`config.mk`:
```
export PLATFORM = ihp-sg13g2
export DESIGN_NAME = stream_to_memory
export DESIGN_NICKNAME = d
export VERILOG_FILES = /design/src/rtl/stream_to_memory.sv
export SDC_FILE = /design/constraint.sdc
export NUM_CORES = 1
export LEC_CHECK = 0
export ABC_AREA = 1
export BUFFER_PORTS_ARGS = -buffer_cell sg13g2_buf_2
export CELL_PAD_IN_SITES_DETAIL_PLACEMENT = 0
export CELL_PAD_IN_SITES_GLOBAL_PLACEMENT = 1
export CORE_ASPECT_RATIO = 0.5
export CORE_MARGIN = 20
export CORE_UTILIZATION = 43
export DETAILED_ROUTE_END_ITERATION = 10
export HOLD_SLACK_MARGIN = 0.12
export PLACE_DENSITY_LB_ADDON = 0.1
export SYNTH_ARGS = -nofsm -noshare
export SYNTH_HDL_FRONTEND = slang
export SYNTH_SLANG_ARGS = --single-unit
```
`constraint.sdc`:
```
create_clock -name clk -period 1.3 [get_ports clk]
set_input_delay 0.065 -clock clk [delete_from_list [all_inputs] [get_ports clk]]
set_output_delay 0.065 -clock clk [all_outputs]
set_load 0.01 [all_outputs]
```
`src/rtl/stream_to_memory.sv`:
```
// stream_to_memory: collects a stream of words into a frame buffer and
// presents the whole frame on a parallel output once it is full or the
// upstream transfer ends.
module stream_to_memory #(
  parameter int unsigned DATA_WIDTH   = 16,
  parameter int unsigned MEMORY_DEPTH = 20
) (
  input  logic                                   clk,
  input  logic                                   rst_n,
  // upstream (slave) side
  output logic                                   rtr_o,
  input  logic                                   rts_i,
  input  logic                                   eow_i,
  input  logic [DATA_WIDTH-1:0]                  data_i,
  // downstream (master) side
  input  logic                                   rtr_i,
  output logic                                   rts_o,
  output logic                                   eow_o,
  output logic [DATA_WIDTH-1:0]                  data_o [MEMORY_DEPTH-1:0],
  output logic [$clog2(MEMORY_DEPTH+1)-1:0]      count_o
);

  localparam int unsigned CW = $clog2(MEMORY_DEPTH + 1);
  localparam int unsigned WW = $clog2(MEMORY_DEPTH);

  typedef enum logic {
    ST_FILL = 1'b0,
    ST_FULL = 1'b1
  } state_e;

  state_e                state_q, state_d;
  logic                  rtr_q, rtr_d;
  logic                  rts_q, rts_d;
  logic                  eow_q, eow_d;
  logic [CW-1:0]         count_q, count_d;
  logic [WW-1:0]         wc_q, wc_d;
  logic [DATA_WIDTH-1:0] mem_q [MEMORY_DEPTH-1:0];
  logic [DATA_WIDTH-1:0] mem_d [MEMORY_DEPTH-1:0];

  logic                  slv_hs;
  logic                  mst_hs;
  logic                  last_slot;

  assign slv_hs    = rts_i & rtr_q;
  assign mst_hs    = rts_q & rtr_i;
  assign last_slot = (wc_q == WW'(MEMORY_DEPTH - 1));

  // Next-state logic: fill the buffer, close the frame, release it downstream
  always_comb begin
    state_d = state_q;
    rtr_d   = rtr_q;
    rts_d   = rts_q;
    eow_d   = eow_q;
    count_d = count_q;
    wc_d    = wc_q;
    mem_d   = mem_q;

    unique case (state_q)
      ST_FILL: begin
        // rtr rises one clock after reset release and stays high in FILL
        rtr_d = 1'b1;
        if (slv_hs) begin
          mem_d[wc_q] = data_i;
          if (last_slot || eow_i) begin
            state_d = ST_FULL;
            rtr_d   = 1'b0;
            rts_d   = 1'b1;
            eow_d   = eow_i;
            count_d = CW'(wc_q) + CW'(1);
            wc_d    = '0;
          end else begin
            wc_d = wc_q + WW'(1);
          end
        end
      end
      ST_FULL: begin
        rtr_d = 1'b0;
        if (mst_hs) begin
          state_d = ST_FILL;
          rtr_d   = 1'b1;
          rts_d   = 1'b0;
          eow_d   = 1'b0;
          count_d = '0;
          for (int i = 0; i < int'(MEMORY_DEPTH); i++) begin
            mem_d[i] = '0;
          end
        end
      end
      default: begin
        state_d = ST_FILL;
      end
    endcase
  end

  // State and frame registers; reset discards any partial or pending frame
  always_ff @(posedge clk or negedge rst_n) begin
    if (!rst_n) begin
      state_q <= ST_FILL;
      rtr_q   <= 1'b0;
      rts_q   <= 1'b0;
      eow_q   <= 1'b0;
      count_q <= '0;
      wc_q    <= '0;
      for (int i = 0; i < int'(MEMORY_DEPTH); i++) begin
        mem_q[i] <= '0;
      end
    end else begin
      state_q <= state_d;
      rtr_q   <= rtr_d;
      rts_q   <= rts_d;
      eow_q   <= eow_d;
      count_q <= count_d;
      wc_q    <= wc_d;
      for (int i = 0; i < int'(MEMORY_DEPTH); i++) begin
        mem_q[i] <= mem_d[i];
      end
    end
  end

  assign rtr_o   = rtr_q;
  assign rts_o   = rts_q;
  assign eow_o   = eow_q;
  assign count_o = count_q;
  assign data_o  = mem_q;

endmodule
```
==> results.md, run 1 <==
* Outcome: finished, final reports clean
* Hold depth at 5
* DR vias/cell at 5.93
* Fin Clk Skew at 0.00750 ns
* I/O pin count at 349
* Cts bufs inserted at 51
* Placed inst area at approximately 31000 um^2
* Logic gate share of total power at 20.1%
* # clock sinks at 334
* Placed cells at 2071
* Fin nets at 2177
* Worst-path clk slew at 0.02 ns
* Setup crit end kind: flop
* CTS root buffer: buf_16
* DRC viols at 0
* Port Buf Inserts at 348
* Synth unique cells at 21
* Reg power frac at 50.0%
* Final Instance Count excl. Fillers at 2161
* Primary FF master, synth: dfrbpq_1
* Max-fanout violation count at 0
* Hold path startpoint: data_i[13]
* Post-Syn Area at roughly 27000 um^2
* Crit-path cells: inv_4, nand3_1, buf_1, nor2_1, buf_1, buf_2, nand2_1, o21ai_1
* Most frequent cells in the layout: nand2_1, buf_2, dfrbpq_1, o21ai_1, buf_1
* N_taps at 0
* Mean post-synth cell area at 17.2 um^2
* Initial DRC Count at 710
* Max_cap viols at 0
* Post-route minimum period at 1.26 ns
* Largest net degree at the start of global routing at 9
* Die W at between 300 and 400 um
* DPL Wire Length at 57100 um
* Post-route design area at between 30000 and 40000 um^2
* Syn-to-layout area delta at 27.3%
* GRT Total Usage at 10.9%
* Max-slew violation count at 0
* Post-route ant nets at 0
* Rel. slew slack at 87.1%
* Final WS setup at between 0.04 and 0.05 ns
* Number of global-route vias before repair at 12835
* Reg2reg start: wc_q[3]
* Setup TNS at 0 ns
* Post-synthesis sequential area ratio at 60.6%
* Ys Warns at 1
* Post-synthesis sequential element count at 334
* Core Footprint at 61600 um^2
* Std-Cell Rows at 46
* Crit path DAT at between 1 and 1.5 ns
* Fmax at 797 MHz
* Internal Power at about 24000 uW
* R2R Path End: data_o[28]
* Post-synthesis net count at 1588
* CTS tree: done
* RSZ-0062 raised after global routing: true
* Most used cell, CP: buf_1
* Power density cells at 929 nW/um^2
* Die height at 217 um
* RD Place Congestion at 0.509
* GR Overflow Total at 0
* Most common cell after layout, fill and taps aside: nand2_1
* Deepest clock path buffer count at 3
* Sw Pwr at between 7000 and 8000 uW
* Slowest CP cell: dfrbpq_2
* Slowest cell delay on critical path at ~0.21 ns
* Initial Utilization at roughly 44%
* Wire per inst at 34.3 um
* Post-Synthesis Cells at approximately 1600
* CTS H-tree depth at 3
* Hold Crit Endpoint: data_o[45]
* Peak supply drop at between 20 and 25 mV
* Final setup viols at 0
* Clock power frac at ~30%
* Top fanout value on the critical path at 8
* Initial antenna violation count at 0
* Required time worst endpoint at 1.44 ns
* WS Path Type: reg2reg
* Final hold violation count at 0
* Ant diodes at 0
* Worst setup SP type: flop
* Flop-to-flop setup slack at roughly 0.045 ns
* Actual slew at the worst max-slew pin at 0.324 ns
* Hold Path Class: in2reg
* Die area at 85700 um^2
* Switching share of power at between 20% and 30%
* First-pass GRT wire length at around 110000 um
* Worst r2r path cells at 8
* Pre-CTS setup slack at -0.197 ns
* Final period util at 96.6%
* Post-Route WL at 74000 um
* Pre-Repair DR Iteration Count at 5
* Share of layout cells above drive strength 1 at roughly 28%
* Clock Latency Late Sink at 0.28 ns
* Final core occ at 55.8%
* P_leak at 1.93 uW
* Vias at roughly 13000
-- critical path, delay by kind of cell, from the launching register on --
kind                   cells  cell delay, ns
buffers and inverters      4            0.46
and+or+nand+nor            3            0.35
AOI/OAI and AO/OA          1            0.11
DFF                        1            0.21
-- logic make-up (layout without fill, tap and decap cells) --
logic type	count (synthesis)	in the layout	synth area share [%]
and+or+nand+nor	727	727	19.9
AOI/OAI and AO/OA	349	349	12.1
DFF	334	334	60.6
buffers and inverters	155	749	7.34
xor gates and xnor gates	2	2	0.107
-- worst max-delay path by stage --
| stage | start | end | slack [ns] | cells past startpoint |
|---|---|---|---|---|
| final | wc_q[3] | data_o[28] | 0.04 | 8 |
| after global routing | wc_q[3] | data_o[220] | -0.04 | 8 |
| after CTS | wc_q[3] | data_o[264] | -0.05 | 7 |
| after detailed placement | wc_q[3] | data_o[109] | -0.20 | 10 |
| after global placement | wc_q[2] | data_o[103] | -0.15 | 7 |
| after floorplan | rtr_o | data_o[133] | 0.26 | 7 |
-- layer usage --
metal	wire length [um]	share of wire [%]	global-route usage, %
Metal3	29600	40	15.8
Metal2	42500	57	28.8
Metal4	1900	2.6	0.152
Metal5	30	0.041	0
-- power by group through the flow --
stage               registers [uW]  clock network [uW]  logic [uW]
floorplan                    16000                   0        3250
global placement             16000                   0        6040
detailed placement           16000                   0        6160
CTS                          15900                9610        6270
global route                 16000                9980        7020
finish                       16000                9580        6410
-- final cells by class --
class,count,area (um^2)
Fill cell,3404,27200
Sequential cell,334,16400
Multi-Input combinational cell,1078,8730
Timing Repair Buffer,678,6600
Clock buffer,57,2590
Inverter,13,102
Clock inverter,1,7.26
-- timing repair --
item                                    4_1_cts  5_1_grt
pin swaps                                     4       12
endpoints found under the setup margin       98      252
gates resized for setup                       9       37
hold endpoints to repair                     20        1
setup buffers                                 7       17
hold buffers                                  9        1
-- registers in the layout (all words and copies together), names as in the netlist --
signal,count
state_q,1
count_o,5
rtr_o,1
rts_o,1
eow_o,1
wc_q,5
data_o,320
-- per-stage QoR --
stage | hold WS (ns) | power [uW]
after floorplan | 0.162 | 19300
after global placement | 0.276 | 22100
after detailed placement | 0.281 | 22200
after CTS | 0.121 | 31800
after global routing | 0.134 | 33000
final | 0.153 | 31900
-- synthesized netlist by cell type, types with 9 or more instances --
library cell / n / area (um^2)
a21oi_2: 20 / 290
buf_1: 34 / 247
buf_2: 22 / 200
buf_4: 64 / 929
buf_8: 22 / 519
dfrbpq_1: 334 / 16400
inv_1: 9 / 49.0
nand2_1: 663 / 4810
nand3_1: 14 / 127
nor2_1: 22 / 160
nor2b_1: 17 / 154
o21ai_1: 326 / 2960
Power figures use the tool's default switching activity.
==> run 2, diff against run 1 <==
- CELL_PAD_IN_SITES_DETAIL_PLACEMENT: 0 -> 1
- CELL_PAD_IN_SITES_GLOBAL_PLACEMENT: 1 -> 2
- CORE_UTILIZATION: 43 -> 36
==> run 2 against run 1 <==
Sequential share of layout area fell by 0.37 points. Wire length rose by 7.2%. Hold slack improved by 0.019 ns. Flip-flop and latch count did not move. Critical path depth rose by 2. Combinational power rose by 3.9%. Setup slack improved by 0.034 ns. Via count barely moved. Final cell count rose by 0.79%. Clock-buffer cell count did not move. Global-route usage fell by 0.92 points. First-iteration DRC count fell by 31%. Critical path type is now in2reg. Critical endpoint is now data_o[168].
==> results.md, run 2 (synthesis results as in run 1) <==
* Outcome: finished, final reports clean
* Initial Utilization at 36.9% (-6.9 points)
* Max-fanout violation count at 0 (unchanged)
* Most common cell after layout, fill and taps aside: nand2_1
* Number of global-route vias before repair at 13470 (+4.9%)
* Initial DRC Count at 492 (-31%)
* N_taps at 0 (unchanged)
* Hold Path Class: in2reg
* Power density cells at 929 nW/um^2 (about the same)
* Post-route design area at 34700 um^2 (+0.76%)
* Std-Cell Rows at 50 (+8.7%)
* Fin nets at 2194 (+0.78%)
* Die W at 427 um (+8.3%)
* Share of layout cells above drive strength 1 at 29.0% (+1.2 points)
* Worst-path clk slew at 0.02 ns (about the same)
* Vias at 12812 (+0.039%)
* Max-slew violation count at 0 (unchanged)
* Largest net degree at the start of global routing at 9 (unchanged)
* WS Path Type: in2reg
* Pre-CTS setup slack at -0.218 ns (-0.0208 ns)
* Metal3 Routed Length at 32400 um (+9.4%)
* Routed length on Metal4 at 818 um (-57%)
* Actual slew at the worst max-slew pin at 0.371 ns (+0.0460 ns)
* Die height at 234 um (+7.6%)
* Top fanout value on the critical path at 8 (unchanged)
* Post-Route WL at 79300 um (+7.2%)
* CTS H-tree depth at 3 (unchanged)
* Cts bufs inserted at 51 (unchanged)
* Setup crit end kind: flop
* Uppermost layer routed: Metal4
* Largest register FFs at 320 (unchanged)
* Crit path DAT at 1.36 ns (-0.03 ns)
* Syn-to-layout area delta at 28.3%
* P_leak at 2.45 uW (+27%)
* Pre-Repair DR Iteration Count at 4 (-1)
* Ant diodes at 0 (unchanged)
* Rel. slew slack at 85.2% (-1.8 points)
* Fin Clk Skew at 0.00701 ns (-0.000489 ns)
* Required time worst endpoint at 1.44 ns (about the same)
* Core Footprint at 73100 um^2 (+19%)
* DRC viols at 0 (unchanged)
* Post-route minimum period at 1.22 ns (-0.0335 ns)
* GRT Total Usage at 9.94% (-0.92 points)
* I/O pin count at 349 (unchanged)
* Final setup viols at 0 (unchanged)
* Placed inst area at 31400 um^2 (+0.40%)
* Metal2 wire length at 46100 um (+8.6%)
* CTS root buffer: buf_16
* Most frequent cells in the layout: nand2_1, buf_2, dfrbpq_1, o21ai_1, buf_1
* Deepest clock path buffer count at 3 (unchanged)
* Die area at 99900 um^2 (+17%)
* CTS tree: done
* Max_cap viols at 0 (unchanged)
* Initial antenna violation count at 0 (unchanged)
* DPL Wire Length at 62900 um (+10%)
* Wire per inst at 36.4 um (+6.4%)
* # clock sinks at 334 (unchanged)
* RD Place Congestion at 0.528 (+3.8%)
* GR Overflow Total at 0 (unchanged)
* Final core occ at 47.4% (-8.4 points)
* Final WS setup at 0.0781 ns (+0.0335 ns)
* Setup TNS at 0 ns (unchanged)
* Port Buf Inserts at 348 (unchanged)
* Clock Latency Late Sink at 0.28 ns (about the same)
* Final hold violation count at 0 (unchanged)
* Peak supply drop at 25.2 mV (+8.5%)
* Fmax at 818 MHz (+2.7%)
* Final period util at 94.0% (-2.6 points)
* DR vias/cell at 5.88 (-0.74%)
* Worst setup SP type: input pin
* First-pass GRT wire length at 113000 um (+7.1%)
* Post-route ant nets at 0 (unchanged)
## run 2: timing repair
action                                  4_1_cts  5_1_grt
endpoints found under the setup margin      118      261
hold endpoints to repair                     10        0
pin swaps                                     5       19
setup buffers                                 9       25
hold buffers                                  3        0
gates resized for setup                      19       50
## run 2: power breakdown
| group | total, uW | switching [uW] | internal [uW] |
|---|---|---|---|
| logic | 6660 | 4210 | 2450 |
| registers | 15900 | 523 | 15400 |
| clock network | 9590 | 3220 | 6370 |
## run 2: cell type report
cell class                      count  area (um^2)
Sequential cell                   334        16400
Clock buffer                       57         2590
Multi-Input combinational cell   1078         8730
Fill cell                        4917        38500
Inverter                           13          102
Timing Repair Buffer              695         6860
Clock inverter                      1         7.26
## run 2: metrics by stage
| step | hold WS, ns | cells | power, uW |
|---|---|---|---|
| 6_report | 0.172 | 2178 | 32200 |
| 5_1_grt | 0.149 | 2178 | 33400 |
| 4_1_cts | 0.129 | 2153 | 32100 |
| 3_5_place_dp | 0.282 | 2083 | 22400 |
| 3_3_place_gp | 0.279 | 2081 | 22200 |
| 2_1_floorplan | 0.162 | 1567 | 19300 |
## run 2: final timing paths
| kind | startpoint | to | slack [ns] | cells past startpoint |
|---|---|---|---|---|
| min in group asynchronous | rst_n | data_o[252] | 0.50 | 3 |
| worst max-delay path | rts_i | data_o[168] | 0.08 | 10 |
| max in group asynchronous | rst_n | data_o[168] | 0.19 | 6 |
| worst max register to register | rtr_o | data_o[168] | 0.08 | 8 |
| worst min-delay path | rtr_i | rts_o | 0.17 | 4 |
| worst min register to register | data_o[217] | data_o[217] | 0.29 | 2 |
## run 2: metal layers
layer,up-vias,GRT usage (%)
Metal4,0,0
Metal5,-,0
Metal1,6544,-
Metal3,112,15.0
Metal2,6156,26.0
## run 2: worst max-delay path: stages
cell           delay [ns]
dlygate4sd3_1        0.34
buf_2                0.07
nand2_1              0.11
nor2_2               0.10
buf_8                0.09
buf_2                0.14
a21oi_2              0.15
buf_1                0.12
buf_8                0.09
o21ai_1              0.10
==> run 3, diff against run 2 <==
- CELL_PAD_IN_SITES_DETAIL_PLACEMENT: 1 -> not set
- CELL_PAD_IN_SITES_GLOBAL_PLACEMENT: 2 -> not set
- CORE_MARGIN: 20 -> not set
- CORE_UTILIZATION: 36 -> 55
- PLACE_DENSITY: not set -> 0.83
- PLACE_DENSITY_LB_ADDON: 0.1 -> not set
- TNS_END_PERCENT: not set -> 50
==> run 3 against run 2 <==
The flow now finishes with violations (setup timing). Critical path type is now reg2reg. Clock skew fell by 0.0015 ns. Design area fell by 1.1%. Critical path depth shrank 2. Highest routed layer is now Metal5. Largest power group unchanged.
==> results.md, run 3 (synthesis results as in run 1) <==
* CP bufs+invs at 4 (-2)
* Fmax at 742 MHz (-9.4%)
* Most common cell after layout, fill and taps aside: nand2_1
* Metal3 Routed Length at 26500 um (-18%)
* GR Overflow Total at 0 (unchanged)
* Peak supply drop at 21.3 mV (-16%)
* CTS tree: done
* Die height at 192 um (-18%)
* Final setup viols at 4 (+4)
* Total power at 31900 uW (-0.87%)
* Post-route ant nets at 0 (unchanged)
* Final WS setup at -0.0482 ns (-0.126 ns)
* Largest net degree at the start of global routing at 9 (unchanged)
* Crit path DAT at 1.48 ns (+0.12 ns)
* RSZ-0062 raised after global routing: true
* Hold Path Class: in2reg
* Reg2reg start: wc_q[0]
* Worst-path clk slew at 0.03 ns (about the same)
* Setup crit end kind: flop
* DPL Wire Length at 52300 um (-17%)
* Power density cells at 931 nW/um^2 (+0.25%)
* Hold_ws at 0.151 ns (-0.0211 ns)
* Actual slew at the worst max-slew pin at 0.366 ns (-0.00442 ns)
* Post-route minimum period at 1.35 ns (+0.126 ns)
* Pre-CTS setup slack at -0.100 ns (+0.117 ns)
* Final core occ at 70.7% (+23 points)
* Die area at 66800 um^2 (-33%)
* Most frequent cells in the layout: nand2_1, buf_2, dfrbpq_1, o21ai_1, buf_1
* Deepest clock path buffer count at 3 (unchanged)
* First-pass GRT wire length at 100000 um (-11%)
* Pre-Repair DR Iteration Count at 5 (+1)
* Slowest CP cell: dfrbpq_1
* I/O pin count at 349 (unchanged)
* R2R Path End: data_o[41]
* Clock Latency Late Sink at 0.27 ns (about the same)
* Vias at 13646 (+6.5%)
* Final hold violation count at 0 (unchanged)
* Initial DRC Count at 1150 (+130%)
* Hold path startpoint: data_i[14]
* N_taps at 0 (unchanged)
* Ant diodes at 0 (unchanged)
* Crit-path cells: inv_2, nand2_2, buf_1, nor2_1, buf_2, buf_1, nand2_1, o21ai_1
* Cts bufs inserted at 51 (unchanged)
* Max-fanout violation count at 0 (unchanged)
* P_leak at 1.18 uW (-52%)
* RD Place Congestion at 0.504 (-4.7%)
* Rel. slew slack at 85.4% (+0.18 points)
* DRC viols at 0 (unchanged)
* Initial Utilization at 55.7% (+19 points)
* Share of layout cells above drive strength 1 at 27.7% (-1.3 points)
* Std-Cell Rows at 41 (-18%)
* CTS H-tree depth at 3 (unchanged)
* Top fanout value on the critical path at 7 (-1)
* CTS root buffer: buf_16
* Flop-to-flop setup slack at -0.05 ns (-0.13 ns)
* Post-Route WL at 70700 um (-11%)
* Failing checks: setup timing
* Die W at 348 um (-18%)
* Hold Crit Endpoint: data_o[126]
* Number of global-route vias before repair at 12569 (-6.7%)
* Max-slew violation count at 0 (unchanged)
* Stages on worst setup path at 8 (-2)
* Worst setup SP type: flop
* Fin Clk Skew at 0.00555 ns (-0.00147 ns)
* Worst r2r path cells at 8 (unchanged)
* Metal2 wire length at 38100 um (-17%)
* Wire per inst at 32.7 um (-10%)
* Largest register FFs at 320 (unchanged)
* DR vias/cell at 6.32 (+7.4%)
* WS Path Type: reg2reg
* Slowest cell delay on critical path at 0.22 ns (-0.12 ns)
* Fin nets at 2175 (-0.87%)
* Routed length on Metal4 at 5950 um (+630%)
* Port Buf Inserts at 348 (unchanged)
* Hold depth at 5 (+1)
* Syn-to-layout area delta at 26.9%
* Required time worst endpoint at 1.44 ns (about the same)
* Most used cell, CP: buf_1
* Top delay family on crit path: buffers and inverters
* Outcome: complete, but fails checks
* Final period util at 104% (+9.7 points)
* Max_cap viols at 0 (unchanged)
* # clock sinks at 334 (unchanged)
* Initial antenna violation count at 0 (unchanged)
* GRT Total Usage at 13.1% (+3.1 points)
* Core Footprint at 48500 um^2 (-34%)
## run 3: worst max path at each step
| stage | slack, ns | start | endpoint |
|---|---|---|---|
| finish | -0.05 | wc_q[0] | data_o[41] |
| global route | -0.12 | wc_q[0] | data_o[39] |
| CTS | -0.008 | wc_q[0] | data_o[260] |
| detailed placement | -0.10 | wc_q[2] | data_o[247] |
| global placement | -0.03 | wc_q[2] | data_o[247] |
| floorplan | 0.26 | rtr_o | data_o[133] |
## run 3: worst reg2reg max path, delay by kind of cell (launching register included)
family          cells  stage delay [ns]
compound gates      1             0.12
buf+inv             4             0.49
flops               1             0.22
simple gates        3             0.39
## run 3: area by class of cell
| class | count | area (um^2) |
|---|---|---|
| clock buffers | 57 | 2590 |
| repair buffers | 676 | 6510 |
| multi-input cells | 1078 | 8710 |
| flip-flops and latches | 334 | 16400 |
| inverters | 13 | 90.7 |
| clock inverters | 1 | 7.26 |
| fillers | 2064 | 14200 |
## run 3: what timing repair did
action | 4_1_cts | 5_1_grt
gates resized for setup | 10 | 55
hold buffers | 3 | 1
setup endpoints to repair | 109 | 275
setup buffers | 6 | 26
pin swaps | 5 | 13
endpoints found under the hold margin | 8 | 1
## run 3: per-stage QoR
step	TNS (ns)	cells	cell area [um^2]
2_1_floorplan	0	1567	27000
3_3_place_gp	-0.183	2065	31100
3_5_place_dp	-1.90	2065	31100
4_1_cts	-0.00844	2132	33900
5_1_grt	-1.45	2159	34300
6_report	-0.129	2159	34300
## run 3: power by group
group	internal, uW	total, uW	switching (uW)
clock network	6370	9510	3140
logic	2320	6440	4120
registers	15400	16000	550
total	24100	31900	7800
## run 3: layer usage
metal   share of wire, %  GRT usage [%]
Metal2                54           35.5
Metal3                38           17.8
Metal4               8.4           1.21
Metal5             0.023              0
